$ cat src/rtl/score_eval_pkg.sv
// score_eval_pkg: shared types for the DTW score evaluator.
//   grade_t : 3-level quality grade reported with each completed set
//   state_t : evaluator FSM states
//   GRADE_W : width of the grade output
package score_eval_pkg;

  localparam int GRADE_W = 2;

  typedef enum logic [GRADE_W-1:0] {
    POOR = 2'd0,
    OK   = 2'd1,
    GOOD = 2'd2
  } grade_t;

  typedef enum logic [1:0] {
    COLLECT = 2'd0,
    EVAL    = 2'd1,
    REPORT  = 2'd2
  } state_t;

endpackage

$ cat src/rtl/score_eval.sv
// score_eval: accumulates 2**REPS_LOG2 DTW scores (one per done rising edge) into a
// set and reports average, min, max and a grade on a valid/ack handshake.
// Lower score is better.
//
// Ports
//   clk, rst_n            clock, asynchronous active-low reset
//   score, done           DTW score, sampled on a rising edge of done
//   clear                 synchronous abort of the current set (highest priority)
//   thr_good, thr_ok      grade thresholds, sampled in the EVAL cycle
//   result_valid/ack      result handshake; result fields held while valid
//   avg, min_score,
//   max_score, grade      registered results of the last evaluated set
//   rep_cnt               scores accepted into the current set
//   drop_err              sticky: a score was discarded while a result was pending
//
// Optional feature (macro SCORE_EVAL_HIST_EN): adds hist_idx/hist_data, a read port
// onto a shadow copy of the per-set score history taken at evaluation time.
module score_eval
  import score_eval_pkg::*;
#(
  parameter int SCORE_WIDTH = 32,
  parameter int REPS_LOG2   = 2
) (
  input  logic                   clk,
  input  logic                   rst_n,
  input  logic [SCORE_WIDTH-1:0] score,
  input  logic                   done,
  input  logic                   clear,
  input  logic [SCORE_WIDTH-1:0] thr_good,
  input  logic [SCORE_WIDTH-1:0] thr_ok,
  output logic                   result_valid,
  input  logic                   result_ack,
  output logic [SCORE_WIDTH-1:0] avg,
  output logic [SCORE_WIDTH-1:0] min_score,
  output logic [SCORE_WIDTH-1:0] max_score,
  output logic [GRADE_W-1:0]     grade,
  output logic [REPS_LOG2:0]     rep_cnt,
  output logic                   drop_err
`ifdef SCORE_EVAL_HIST_EN
  ,
  input  logic [((REPS_LOG2 > 0) ? REPS_LOG2 : 1)-1:0] hist_idx,
  output logic [SCORE_WIDTH-1:0]                       hist_data
`endif
);

  localparam int SUM_WIDTH = SCORE_WIDTH + REPS_LOG2;
  localparam int REPS      = 1 << REPS_LOG2;
  localparam int CNT_W     = REPS_LOG2 + 1;
  localparam int IDX_W     = (REPS_LOG2 > 0) ? REPS_LOG2 : 1;

  localparam logic [SCORE_WIDTH-1:0] MIN_INIT = '1;

  state_t                 state_q, state_d;
  logic                   done_q;
  logic                   evt;

  logic [SUM_WIDTH-1:0]   sum_q;
  logic [SCORE_WIDTH-1:0] min_q, max_q;
  logic [CNT_W-1:0]       cnt_q;

  // accept : score enters the set this cycle
  // restart: set accumulators return to empty (ack); accept may stack on top
  // drop   : score arrived while a result was pending and is discarded
  logic                   accept, restart, drop;

  logic [SUM_WIDTH-1:0]   sum_base;
  logic [SCORE_WIDTH-1:0] min_base, max_base;
  logic [CNT_W-1:0]       cnt_base;

  logic [SCORE_WIDTH-1:0] avg_q, minr_q, maxr_q;
  grade_t                 grade_q;
  logic                   drop_q;

  logic [SCORE_WIDTH-1:0] avg_calc;
  grade_t                 grade_calc;

  assign evt = done & ~done_q;

  // ---------------------------------------------------------------------------
  // FSM
  // ---------------------------------------------------------------------------
  always_ff @(posedge clk or negedge rst_n) begin
    if (!rst_n) begin
      state_q <= COLLECT;
      done_q  <= 1'b0;
    end else begin
      state_q <= state_d;
      done_q  <= done;
    end
  end

  always_comb begin
    state_d = state_q;
    accept  = 1'b0;
    restart = 1'b0;
    drop    = 1'b0;
    case (state_q)
      COLLECT: begin
        if (evt) begin
          accept = 1'b1;
          if (cnt_q == CNT_W'(REPS - 1)) state_d = EVAL;
        end
      end
      EVAL: begin
        state_d = REPORT;
        // Accumulators still hold the set being evaluated, so a score here is lost.
        if (evt) drop = 1'b1;
      end
      REPORT: begin
        if (result_ack) begin
          restart = 1'b1;
          state_d = COLLECT;
          // Same-cycle event becomes rep 1 of the next set; with one rep per set
          // that single score already completes it.
          if (evt) begin
            accept = 1'b1;
            if (REPS == 1) state_d = EVAL;
          end
        end else if (evt) begin
          drop = 1'b1;
        end
      end
      default: state_d = COLLECT;
    endcase
    if (clear) begin
      state_d = COLLECT;
      accept  = 1'b0;
      restart = 1'b0;
      drop    = 1'b0;
    end
  end

  // ---------------------------------------------------------------------------
  // Set accumulation
  // ---------------------------------------------------------------------------
  always_comb begin
    sum_base = restart ? '0       : sum_q;
    min_base = restart ? MIN_INIT : min_q;
    max_base = restart ? '0       : max_q;
    cnt_base = restart ? '0       : cnt_q;
  end

  always_ff @(posedge clk or negedge rst_n) begin
    if (!rst_n) begin
      sum_q  <= '0;
      min_q  <= MIN_INIT;
      max_q  <= '0;
      cnt_q  <= '0;
      drop_q <= 1'b0;
    end else if (clear) begin
      sum_q  <= '0;
      min_q  <= MIN_INIT;
      max_q  <= '0;
      cnt_q  <= '0;
      drop_q <= 1'b0;
    end else begin
      if (accept) begin
        sum_q <= sum_base + SUM_WIDTH'(score);
        min_q <= (score < min_base) ? score : min_base;
        max_q <= (score > max_base) ? score : max_base;
        cnt_q <= cnt_base + CNT_W'(1);
      end else if (restart) begin
        sum_q <= '0;
        min_q <= MIN_INIT;
        max_q <= '0;
        cnt_q <= '0;
      end
      if (drop) drop_q <= 1'b1;
    end
  end

  // ---------------------------------------------------------------------------
  // Evaluation: results registered in the EVAL cycle and held until the next one
  // ---------------------------------------------------------------------------
  assign avg_calc = SCORE_WIDTH'(sum_q >> REPS_LOG2);

  always_comb begin
    if (avg_calc <= thr_good)    grade_calc = GOOD;
    else if (avg_calc <= thr_ok) grade_calc = OK;
    else                         grade_calc = POOR;
  end

  always_ff @(posedge clk or negedge rst_n) begin
    if (!rst_n) begin
      avg_q   <= '0;
      minr_q  <= '0;
      maxr_q  <= '0;
      grade_q <= POOR;
    end else if (state_q == EVAL && !clear) begin
      avg_q   <= avg_calc;
      minr_q  <= min_q;
      maxr_q  <= max_q;
      grade_q <= grade_calc;
    end
  end

  assign result_valid = (state_q == REPORT);
  assign avg          = avg_q;
  assign min_score    = minr_q;
  assign max_score    = maxr_q;
  assign grade        = grade_q;
  assign rep_cnt      = cnt_q;
  assign drop_err     = drop_q;

`ifdef SCORE_EVAL_HIST_EN
  // ---------------------------------------------------------------------------
  // Score history: written in arrival order, snapshotted at EVAL so the host can
  // read the finished set while the next one is being collected.
  // ---------------------------------------------------------------------------
  logic [SCORE_WIDTH-1:0] hist_rf [REPS];
  logic [SCORE_WIDTH-1:0] hist_sh [REPS];

  always_ff @(posedge clk) begin
    if (accept) hist_rf[cnt_base[IDX_W-1:0]] <= score;
  end

  always_ff @(posedge clk or negedge rst_n) begin
    if (!rst_n) begin
      for (int i = 0; i < REPS; i++) hist_sh[i] <= '0;
    end else if (state_q == EVAL && !clear) begin
      for (int i = 0; i < REPS; i++) hist_sh[i] <= hist_rf[i];
    end
  end

  assign hist_data = hist_sh[hist_idx];
`endif

endmodule
$ cat config.mk
export PLATFORM = ihp-sg13g2
export DESIGN_NAME = score_eval
export DESIGN_NICKNAME = d
export VERILOG_FILES = /design/src/rtl/score_eval_pkg.sv /design/src/rtl/score_eval.sv
export SDC_FILE = /design/constraint.sdc
export NUM_CORES = 1
export LEC_CHECK = 0
export BUFFER_PORTS_ARGS = -buffer_cell sg13g2_buf_2
export CAP_MARGIN = 25
export CORE_ASPECT_RATIO = 0.7
export CORE_MARGIN = 17
export CORE_UTILIZATION = 50
export DETAILED_ROUTE_END_ITERATION = 16
export PLACE_DENSITY_LB_ADDON = 0.12
export SKIP_LAST_GASP = 1
export SYNTH_ARGS = -nofsm -noshare
export SYNTH_HDL_FRONTEND = slang
export SYNTH_SLANG_ARGS = --single-unit
$ cat constraint.sdc
create_clock -name clk -period 1.89 [get_ports clk]
set_input_delay 0.189 -clock clk [delete_from_list [all_inputs] [get_ports clk]]
set_output_delay 0.189 -clock clk [all_outputs]
set_load 0.1 [all_outputs]
==> results of run 1 <==
## routing by layer
layer | global-route usage | vias up | part of all wire
Metal2 | 0.2843 | 7938 | 0.43
Metal1 | - | 8493 | -
Metal4 | 0.002271 | 16 | 0.041
Metal5 | 0 | - | 0.0011
Metal3 | 0.2615 | 638 | 0.52
## critical path: cells and delay by family (launching register included)
family | cells | cell delay (ps)
buffers and inverters | 8 | 750
AOI/OAI and AO/OA | 5 | 660
and+or+nand+nor | 4 | 450
DFF | 1 | 180
muxes | 1 | 160
## flip-flops by register name, indices dropped and copies added (netlist names)
| name | cells |
|---|---|
| done_q | 1 |
| max_q | 32 |
| avg | 32 |
| grade | 2 |
| state_q | 2 |
| min_q | 32 |
| rep_cnt | 3 |
| min_score | 32 |
| sum_q | 34 |
| drop_err | 1 |
| max_score | 32 |
## per-stage QoR
stage	util	instances	setup WS, ps
finish	0.6523	2678	-439.0
global route	0.6523	2678	-518.3
CTS	0.6394	2656	-386.4
detailed placement	0.5962	2595	-494.3
global placement	0.5962	2595	-444.2
floorplan	-	2053	-24.94
## kinds of logic (layout without fill, tap and decap cells)
logic type / count (synthesis) / after routing / share of synthesized area
xor gates and xnor gates: 85 / 85 / 0.04394
buffers and inverters: 342 / 967 / 0.1082
muxes: 56 / 56 / 0.03618
and+or+nand+nor: 796 / 796 / 0.2528
AOI/OAI and AO/OA: 571 / 571 / 0.2047
DFF: 203 / 203 / 0.3541
## placed cells by master (no fill, tap or decap), types with 7 or more instances in the layout
master	instances
a21o_1	60
a21oi_1	120
a21oi_2	33
a221oi_1	35
a22oi_1	62
and2_1	32
and3_1	19
buf_1	477
buf_16	40
buf_2	282
buf_4	19
buf_8	55
dfrbpq_1	196
dfrbpq_2	7
inv_1	87
mux2_1	56
nand2_1	189
nand2_2	14
nand2b_1	75
nand3_1	72
nand3b_1	36
nand4_1	35
nor2_1	126
nor2_2	7
nor2b_1	38
nor3_1	48
nor3_2	19
nor4_1	14
nor4_2	19
o21ai_1	261
or2_1	23
or3_1	9
or4_1	8
xnor2_1	54
xor2_1	31
## where the power goes
group | switching (mW) | internal (mW)
logic | 1.19 | 0.809
clock network | 1.38 | 2.62
registers | 0.110 | 6.01
## layout make-up
class	instances	area [um^2]
clock buffer	34	1542
fill	2843	18950
inverter	93	544.3
multi-input combinational	1508	15630
sequential	203	9957
timing repair buffer	840	7882
## timing repair
action / in CTS / in global routing
setup buffers: 27 / 25
endpoints found under the hold margin: 1 / 0
endpoints found under the setup margin: 86 / 89
pin swaps: 66 / 96
gates resized for setup: 87 / 88
hold buffers: 1 / 0
## final timing paths
check / endpoint / slack (ps) / cells past startpoint
hold / removal: max_q[18]$_DFF_PN0_ / 170 / 2
min in group asynchronous: avg[25]$_DFFE_PN0P_ / 200 / 1
hold reg to reg: min_score[30]$_DFFE_PN0P_ / 280 / 2
setup reg to reg: max_q[21]$_DFF_PN0_ / -440 / 18
max in group asynchronous: min_q[5]$_DFF_PN1_ / 1060 / 4
setup / recovery: max_q[21]$_DFF_PN0_ / -440 / 18
==> metrics.md, run 1 <==
| Metric | Value |
|---|---|
| Status | `finished with violations` |
| Failing checks | `negative setup slack` |
| # Taps | `0` |
| Crit path capture type | `flop` |
| Peak VDD IR | `around 10000 uV` |
| Post-synth top area cell | `dfrbpq_1` |
| Gate Count Post-Synth | `between 2000 and 2500` |
| Syn nets | `roughly 2200` |
| Placed cell areas | `32500 um^2` |
| ANT nets after route | `0` |
| DRC viols | `0` |
| Pre-Repair DR Iteration Count | `5` |
| DRT iter0 DRCs | `around 1100` |
| I/O Buffers | `just over 200` |
| Cell variety after synth | `38` |
| Worst EP required | `2020 ps` |
| Crit-path max FO | `8` |
| Largest net degree at the start of global routing | `9` |
| Post-layout minimum cycle time | `2329 ps` |
| Crit-path most repeated cell | `buf_8` |
| Wire length on Metal4 | `roughly 3300 um` |
| Slowest cell on the critical path | `a221oi_1` |
| CTS Sinks | `203` |
| Ranking of synthesized cells by instance count | `o21ai_1 (261), dfrbpq_1 (203), nand2_1 (203)` |
| Setup slack after layout | `-439.0 ps` |
| Vias in the first global route | `between 15000 and 20000` |
| Initial antenna violation count | `0` |
| Via count | `17090` |
| Clock slew at the register clock pins of the worst setup and hold paths | `~20 ps` |
| Top_reg_cell synth | `dfrbpq_1` |
| Most frequent cell after synthesis | `o21ai_1` |
| Post-synthesis sequential area ratio | `0.3541` |
| Area contributors post-synth | `dfrbpq_1 (35%), o21ai_1 (8.4%), nand2_1 (5.2%)` |
| Core footprint | `54500 um^2` |
| Die area | `73700 um^2` |
| Syn avg cell area | `around 14 um^2` |
| DP HPWL | `~64000 um` |
| RR Startpoint | `state_q[0]$_DFFE_PN0P_` |
| TritonCTS buffer count | `31` |
| P&R area growth vs syn | `26.59%` |
| Fraction of layout instances using a drive strength above 1 | `0.1897` |
| GPL Wtd Cong | `approximately 0.55` |
| Clock Latency Late Sink | `roughly 260 ps` |
| Post-layout power | `about 12 mW` |
| Metal2 WL | `around 35000 um` |
| Total GRT Usage | `0.1367` |
| Cell area after layout | `35550 um^2` |
| CTS root buffer | `buf_16` |
| Pins over their fanout limit | `0` |
| Starting Density | `0.5153` |
| #FFs+latches synth | `around 200` |
| Worst Skew | `10.96 ps` |
| ANT cells | `0` |
| Wire length of the first global-routing pass | `roughly 120000 um` |
| Setup TNS | `-28720 ps` |
| Worst slew pin tran | `roughly 280 ps` |
| Worst Setup SP | `state_q[0]$_DFFE_PN0P_` |
| Synth top area share | `0.3541` |
| Achievable frequency | `approximately 0.43 GHz` |
| Final Cycle Share | `1.232` |
| Worst path cell trace | `nand2b_2 > buf_8 > buf_16 > buf_8 > o21ai_1 > a21oi_1 > nand3_1 > a221oi_1 > buf_2 > nand4_1 > buf_1 > inv_2 > a221oi_1 > a21oi_2 > buf_8 > buf_16 > mux2_1 > nor2_2` |
| Final Slew Violations | `0` |
| Worst Hold Class | `in2reg` |
| # IOs | `204` |
| Slew HR | `0.8882` |
| Startpoint Class | `flop` |
| Via density | `6.380` |
| Total Nets Final | `around 2800` |
| Static Leakage | `1420 nW` |
| CP arrival | `around 2500 ps` |
| Rows | `between 50 and 60` |
| Fin. Hold Viols | `0` |
| Power Dens Cells | `~340 nW/um^2` |
| Mapped Area | `between 20000 and 30000 um^2` |
| Crit path largest cell delay | `~250 ps` |
| Total gr overflow | `0` |
| Metal3 wire length | `between 40000 and 50000 um` |
| CTS max path bufs | `3` |
| RSZ-0062 raised after global routing | `yes` |
| Final Setup Violations | `86` |
| Die width | `~320 um` |
| Setup CP Type | `reg2reg` |
| Ys Warns | `1` |
| H-Tree Depth | `2` |
| Final hold slack | `between 150 and 200 ps` |
| Drt wl/cell | `29.72 um` |
| Min-delay src | `score[18]` |
| Max Cap Viol | `0` |
| Die Height | `around 230 um` |
| CTS tree | `built` |
| Total Wirelength | `79600 um` |
Power figures use the tool's default switching activity.
==> inputs of run 2 (changes only) <==
==> constraint.sdc (replaced) <==
create_clock -name clk -period 2.6 [get_ports clk]
set_input_delay 0.26 -clock clk [delete_from_list [all_inputs] [get_ports clk]]
set_output_delay 0.26 -clock clk [all_outputs]
set_load 0.1 [all_outputs]
==> run 2 against run 1 <==
Net effect: the run now ends clean; setup slack improved by 540 ps; hold slack got worse by 72 ps; sequential power fell by 27%; clock skew decreased by 2.8 ps; sequential share of layout area grew 3.6 points; sequential cell count did not move; clock power down 28%; routed wire length fell by 7.3%; count of clock-buffer cells in the layout stayed put; register-to-register slack improved by 540 ps; maximum frequency shrank 7.0%; design area is 12% lower.
==> metrics.md, run 2 (synthesis results as in run 1) <==
| Metric | Value |
|---|---|
| I/O Buffers | `203 (unchanged)` |
| Via density | `6.703 (+5.1%)` |
| Worst Hold Class | `in2reg` |
| CTS root buffer | `buf_16` |
| P&R area growth vs syn | `11.89%` |
| Final Cycle Share | `0.9631 (-0.2692)` |
| Most frequent cells in the layout | `buf_1 (265), o21ai_1 (261), buf_2 (223)` |
| Fin. Hold Viols | `0 (unchanged)` |
| Slew HR | `0.8130 (-0.07512)` |
| Largest net degree at the start of global routing | `9 (unchanged)` |
| Setup CP Type | `reg2reg` |
| Total GRT Usage | `0.1272 (-0.009525)` |
| CTS Sinks | `203 (unchanged)` |
| Cell area after layout | `31420 um^2 (-12%)` |
| Total Wirelength | `73770 um (-7.3%)` |
| Final Util | `0.5765 (-0.07577)` |
| RSZ-0062 raised after global routing | `yes` |
| CTS max path bufs | `3 (unchanged)` |
| Status | `finished, final reports clean` |
| Crit-path most repeated cell | `buf_1` |
| Metal3 wire length | `39500 um (-5.2%)` |
| Largest register by flop count | `sum_q` |
| ANT cells | `0 (unchanged)` |
| Wire length on Metal4 | `2902 um (-11%)` |
| Final Setup Violations | `0 (-100%)` |
| Worst Setup SP | `state_q[0]$_DFFE_PN0P_` |
| Achievable frequency | `0.3994 GHz (-7.0%)` |
| Static Leakage | `1603 nW (+13%)` |
| Drt wl/cell | `31.49 um (+5.9%)` |
| Reg-to-Reg End | `max_q[29]$_DFF_PN0_` |
| Power Dens Cells | `272.7 nW/um^2 (-20%)` |
| Wire length of the first global-routing pass | `111500 um (-7.1%)` |
| Commonest non-fill, non-tap cell in the layout | `buf_1` |
| Worst Skew | `8.189 ps (-2.769 ps)` |
| CP arrival | `2640 ps (+180 ps)` |
| CTS Hold Bufs | `0 (-1)` |
| Total Nets Final | `2443 (-12%)` |
| DRC viols | `0 (unchanged)` |
| Startpoint Class | `flop` |
| Clock Latency Late Sink | `260 ps (about the same)` |
| H-Tree Depth | `2 (unchanged)` |
| Min-delay src | `done` |
| Clock slew at the register clock pins of the worst setup and hold paths | `30 ps (about the same)` |
| Pre-Repair DR Iteration Count | `5 (unchanged)` |
| Slowest cell on the critical path | `dfrbpq_1` |
| Crit-path max FO | `7 (-1)` |
| # Taps | `0 (unchanged)` |
| Crit path capture type | `flop` |
| Worst EP required | `2740 ps (+720 ps)` |
| Die area | `73700 um^2 (unchanged)` |
| Rows | `51 (unchanged)` |
| Crit path largest cell delay | `220 ps (-30 ps)` |
| Post-layout power | `8.567 mW (-29%)` |
| FF+latch area | `9945 um^2 (-0.13%)` |
| Via count | `15710 (-8.1%)` |
| Final Slew Violations | `0 (unchanged)` |
| DRT iter0 DRCs | `928 (-15%)` |
| GPL Wtd Cong | `0.5408 (-2.2%)` |
| Fraction of layout instances using a drive strength above 1 | `0.1259 (-0.06379)` |
| Placed cell areas | `29780 um^2 (-8.4%)` |
| Worst path cell trace | `nand2b_2 > buf_1 > nor2_2 > buf_2 > buf_1 > o21ai_1 > a22oi_1 > nor4_2 > nand4_1 > nor4_1 > or2_1 > a21oi_2 > buf_4 > buf_1 > nor3_1 > a21o_1` |
| Worst slew pin tran | `468.8 ps (+188.4 ps)` |
| Initial antenna violation count | `0 (unchanged)` |
| Vias in the first global route | `15940 (-8.1%)` |
| Max reg flops | `34 (unchanged)` |
| Die width | `317.3 um (unchanged)` |
| Pins over their fanout limit | `0 (unchanged)` |
| Starting Density | `0.5153 (unchanged)` |
| CP endpoint | `max_q[29]$_DFF_PN0_` |
| CTS tree | `built` |
| Post-layout minimum cycle time | `2504 ps (+175.0 ps)` |
| TritonCTS buffer count | `31 (unchanged)` |
| Die Height | `232.3 um (unchanged)` |
| ANT nets after route | `0 (unchanged)` |
| Core footprint | `54500 um^2 (unchanged)` |
| Setup TNS | `0 ps (+28720 ps)` |
| Worst R2R Path Depth | `16 (-2)` |
| DP HPWL | `60020 um (-6.6%)` |
| Fill count | `3081 (+8.4%)` |
| Final hold slack | `101.6 ps (-72.25 ps)` |
| # IOs | `204 (unchanged)` |
| RR Startpoint | `state_q[0]$_DFFE_PN0P_` |
| Hold depth | `1 (-1)` |
| Peak VDD IR | `5672 uV (-43%)` |
| Total gr overflow | `0 (unchanged)` |
| Area of the multi-input gates | `15110 um^2 (-3.3%)` |
| Worst R2R Setup Slack | `100 ps (+540 ps)` |
| Metal2 WL | `31320 um (-9.4%)` |
| Max Cap Viol | `0 (unchanged)` |
==> run 2: changes by cell type in the layout (fill, tap and decap cells not counted), sizes merged <==
cell,change
buf,-334
dlygate4sd3,-1
==> run 2: what timing repair did <==
action,CTS,global route
setup buffers,0,9
resized for setup,0,1
setup endpoints to repair,0,39
endpoints found under the hold margin,0,0
==> run 2: area by class of cell <==
| cell class | count | area share |
|---|---|---|
| multi-input combinational | 1508 | 0.4809 |
| sequential | 203 | 0.3165 |
| timing repair buffer | 505 | 0.1363 |
| clock buffer | 34 | 0.04908 |
| inverter | 93 | 0.01721 |
==> run 2: worst min path at each step <==
stage | end | slack, ps
5_1_grt | done_q$_DFF_PN0_ | 70
6_report | done_q$_DFF_PN0_ | 100
3_3_place_gp | min_score[1]$_DFFE_PN0P_ | 270
4_1_cts | done_q$_DFF_PN0_ | 70
3_5_place_dp | min_score[1]$_DFFE_PN0P_ | 280
2_1_floorplan | min_score[29]$_DFFE_PN0P_ | 270
==> run 2: critical path, delay by kind of cell (launching register included) <==
kind            cells  cell delay (ps)
compound gates      4              400
buf+inv             5              630
flops               1              220
simple gates        7             1120
==> run 2: metrics by stage <==
stage	cells	setup WS, ps
floorplan	2053	576.2
global placement	2300	154.4
detailed placement	2300	37.25
CTS	2334	90.48
global route	2343	-51.70
finish	2343	96.07
==> run 2: power breakdown <==
part	switching (mW)	internal, mW	total [mW]
Sequential	0.0993	4.37	4.47
Combinational	0.758	0.444	1.20
Clock	0.993	1.90	2.90
==> run 2: metal layers <==
metal	vias up	share of wire	track usage
Metal5	-	0.00069	0
Metal4	13	0.039	0.002970
Metal3	557	0.54	0.2487
Metal2	7339	0.42	0.2568
Metal1	7797	-	-
==> inputs of run 3 (changes only) <==
--- a/config.mk
+++ b/config.mk
@@ -7,7 +7,6 @@
 export LEC_CHECK = 0
 export BUFFER_PORTS_ARGS = -buffer_cell sg13g2_buf_2
 export CAP_MARGIN = 25
-export CORE_ASPECT_RATIO = 0.7
 export CORE_MARGIN = 17
 export CORE_UTILIZATION = 50
 export DETAILED_ROUTE_END_ITERATION = 16
==> run 3 against run 2 <==
Net effect: critical endpoint is now min_q[2]$_DFF_PN1_; maximum frequency increased by 4.4%; hold slack got worse by 62 ps; sequential cell count unchanged; non-clock buffer count decreased by 21; critical path type unchanged; sequential share of layout area increased by 0.32 points; largest cell class unchanged; clock skew increased by 16 ps; routed wire length decreased by 7.4%; final cell count decreased by 0.90%; count of clock-buffer cells in the layout unchanged.
==> metrics.md, run 3 (synthesis results as in run 1) <==
| Metric | Value |
|---|---|
| Clock slew at the register clock pins of the worst setup and hold paths | `30 ps (about the same)` |
| ANT cells | `0 (unchanged)` |
| CTS tree | `built` |
| Via count | `15350 (-2.3%)` |
| CTS Sinks | `203 (unchanged)` |
| Place WS | `46.59 ps (+9.342 ps)` |
| DP HPWL | `55150 um (-8.1%)` |
| Worst R2R Setup Slack | `200 ps (+110 ps)` |
| Fin. Hold Viols | `0 (unchanged)` |
| Pre-Repair DR Iteration Count | `5 (unchanged)` |
| Drt wl/cell | `29.42 um (-6.6%)` |
| Gr busiest metal | `Metal2` |
| Largest net degree at the start of global routing | `9 (unchanged)` |
| RSZ-0062 raised after global routing | `no` |
| Total GRT Usage | `0.1184 (-0.008840)` |
| Final Setup Violations | `0 (unchanged)` |
| CTS max path bufs | `3 (unchanged)` |
| Fraction of layout instances using a drive strength above 1 | `0.1275 (+0.001569)` |
| Die area | `73440 um^2 (-0.35%)` |
| # Taps | `0 (unchanged)` |
| Clock Latency Late Sink | `320 ps (+60 ps)` |
| Setup CP Type | `reg2reg` |
| Placed cells | `2275 (-1.1%)` |
| Worst Skew | `24.47 ps (+16.28 ps)` |
| Setup slack after layout | `201.8 ps (+105.7 ps)` |
| CP arrival | `2580 ps (-60 ps)` |
| Worst EP required | `2780 ps (+40 ps)` |
| Largest register by flop count | `sum_q` |
| Reg-to-Reg End | `min_q[2]$_DFF_PN1_` |
| Vias in the first global route | `15210 (-4.6%)` |
| Final Util | `0.5610 (-0.01553)` |
| Metal2 global-route usage | `0.2540 (-0.002743)` |
| Metal2 WL | `30770 um (-1.7%)` |
| Final Cycle Share | `0.9224 (-0.04065)` |
| Final Slew Violations | `0 (unchanged)` |
| Slew HR | `0.8457 (+0.03262)` |
| Peak VDD IR | `7336 uV (+29%)` |
| Total Nets Final | `2422 (-0.86%)` |
| Commonest non-fill, non-tap cell in the layout | `o21ai_1` |
| Total Wirelength | `68310 um (-7.4%)` |
| Cell Count, Final, Fillers Out | `2322 (-0.90%)` |
| Area of the multi-input gates | `15110 um^2 (about the same)` |
| Achievable frequency | `0.4170 GHz (+4.4%)` |
| I/O Buffers | `203 (unchanged)` |
| Wire length on Metal4 | `2905 um (+0.10%)` |
| Starting Density | `0.5064 (-0.008884)` |
| Max reg flops | `34 (unchanged)` |
| Startpoint Class | `flop` |
| DRC viols | `0 (unchanged)` |
| P&R area growth vs syn | `10.78%` |
| Most frequent cells in the layout | `o21ai_1 (261), buf_1 (244), buf_2 (225)` |
| RR Startpoint | `state_q[0]$_DFFE_PN0P_` |
| Post-layout minimum cycle time | `2398 ps (-105.7 ps)` |
| Rows | `62 (+22%)` |
| TritonCTS buffer count | `31 (unchanged)` |
| # IOs | `204 (unchanged)` |
| Critical path depth | `18 (+2)` |
| Crit path capture type | `flop` |
| CP bufs+invs | `7 (+2)` |
| Power Dens Cells | `267.9 nW/um^2 (-1.7%)` |
| Slowest cell on the critical path | `dfrbpq_1` |
| GPL Wtd Cong | `0.5601 (+3.6%)` |
| Status | `finished, final reports clean` |
| Critical path's top delay family | `buffers and inverters` |
| Metal3 usage | `0.2185 (-0.03015)` |
| Total gr overflow | `0 (unchanged)` |
| Initial antenna violation count | `0 (unchanged)` |
| DRT iter0 DRCs | `1000 (+7.8%)` |
| CP endpoint | `min_q[2]$_DFF_PN1_` |
| Crit path largest cell delay | `210 ps (about the same)` |
| Setup TNS | `0 ps (unchanged)` |
| Via density | `6.611 (-1.4%)` |
| Metal3 wire length | `34560 um (-13%)` |
| CTS Hold Bufs | `0 (unchanged)` |
| Die width | `271.0 um (-15%)` |
| Max Cap Viol | `0 (unchanged)` |
| FF+latch area | `9945 um^2 (unchanged)` |
| Static Leakage | `1672 nW (+4.3%)` |
| Worst path cell trace | `nand2b_2 > buf_8 > inv_16 > buf_1 > nand3_1 > buf_4 > and3_1 > o21ai_1 > a21oi_1 > o21ai_1 > and3_1 > o21ai_1 > a221oi_1 > buf_4 > buf_1 > buf_1 > nand2b_1 > a21oi_1` |
| Die Height | `271.0 um (+17%)` |
| CTS root buffer | `buf_8` |
| Worst Setup SP | `state_q[0]$_DFFE_PN0P_` |
| ANT nets after route | `0 (unchanged)` |
| Worst slew pin tran | `387.0 ps (-81.78 ps)` |
| Crit-path max FO | `8 (+1)` |
| Worst Hold Class | `in2reg` |
| Core footprint | `55460 um^2 (+1.8%)` |
| GRT Metal4 Usage | `0.003676 (+0.0007063)` |
| H-Tree Depth | `2 (unchanged)` |
| Wire length of the first global-routing pass | `103800 um (-6.8%)` |
| Fill count | `3178 (+3.1%)` |
| Pins over their fanout limit | `0 (unchanged)` |
| Worst R2R Path Depth | `18 (+2)` |
==> run 3: layout make-up <==
cell class,instances,share of cell area
multi-input combinational,1508,0.4856
timing repair buffer,484,0.1313
clock buffer,34,0.04607
inverter,93,0.01738
sequential,203,0.3196
==> run 3: worst min-delay path by stage <==
stage / start / to / slack, ps / depth (start not counted)
2_1_floorplan: min_q[29]$_DFF_PN1_ / min_score[29]$_DFFE_PN0P_ / 270 / 1
3_5_place_dp: min_score[17]$_DFFE_PN0P_ / min_score[17]$_DFFE_PN0P_ / 280 / 2
3_3_place_gp: min_score[0]$_DFFE_PN0P_ / min_score[0]$_DFFE_PN0P_ / 270 / 2
4_1_cts: done / done_q$_DFF_PN0_ / 20 / 1
5_1_grt: done / done_q$_DFF_PN0_ / 20 / 1
6_report: done / done_q$_DFF_PN0_ / 40 / 1
==> run 3: through the flow <==
stage | power [mW] | instance area [um^2] | hold slack [ps]
floorplan | 5.296 | 28080 | 271.8
global placement | 5.602 | 29520 | 272.3
detailed placement | 5.623 | 29520 | 275.3
CTS | 8.328 | 30960 | 23.83
global route | 8.585 | 31110 | 17.89
finish | 8.336 | 31110 | 39.55
==> run 3: report_power, final <==
group	total, mW	switching, mW	internal (mW)
clock	2.72	0.971	1.75
combinational	1.15	0.714	0.433
sequential	4.46	0.0969	4.37
total	8.34	1.78	6.55
==> run 3: what timing repair did <==
action / CTS / global route
endpoints found under the setup margin: 0 / 41
hold endpoints to repair: 0 / 0
setup buffers: 0 / 13
resized for setup: 0 / 9
==> run 3: routing by layer <==
metal   part of all wire  up-vias
Metal5            0.0011        -
Metal4             0.043       15
Metal3              0.51      513
Metal2              0.45     7079
Metal1                 -     7744
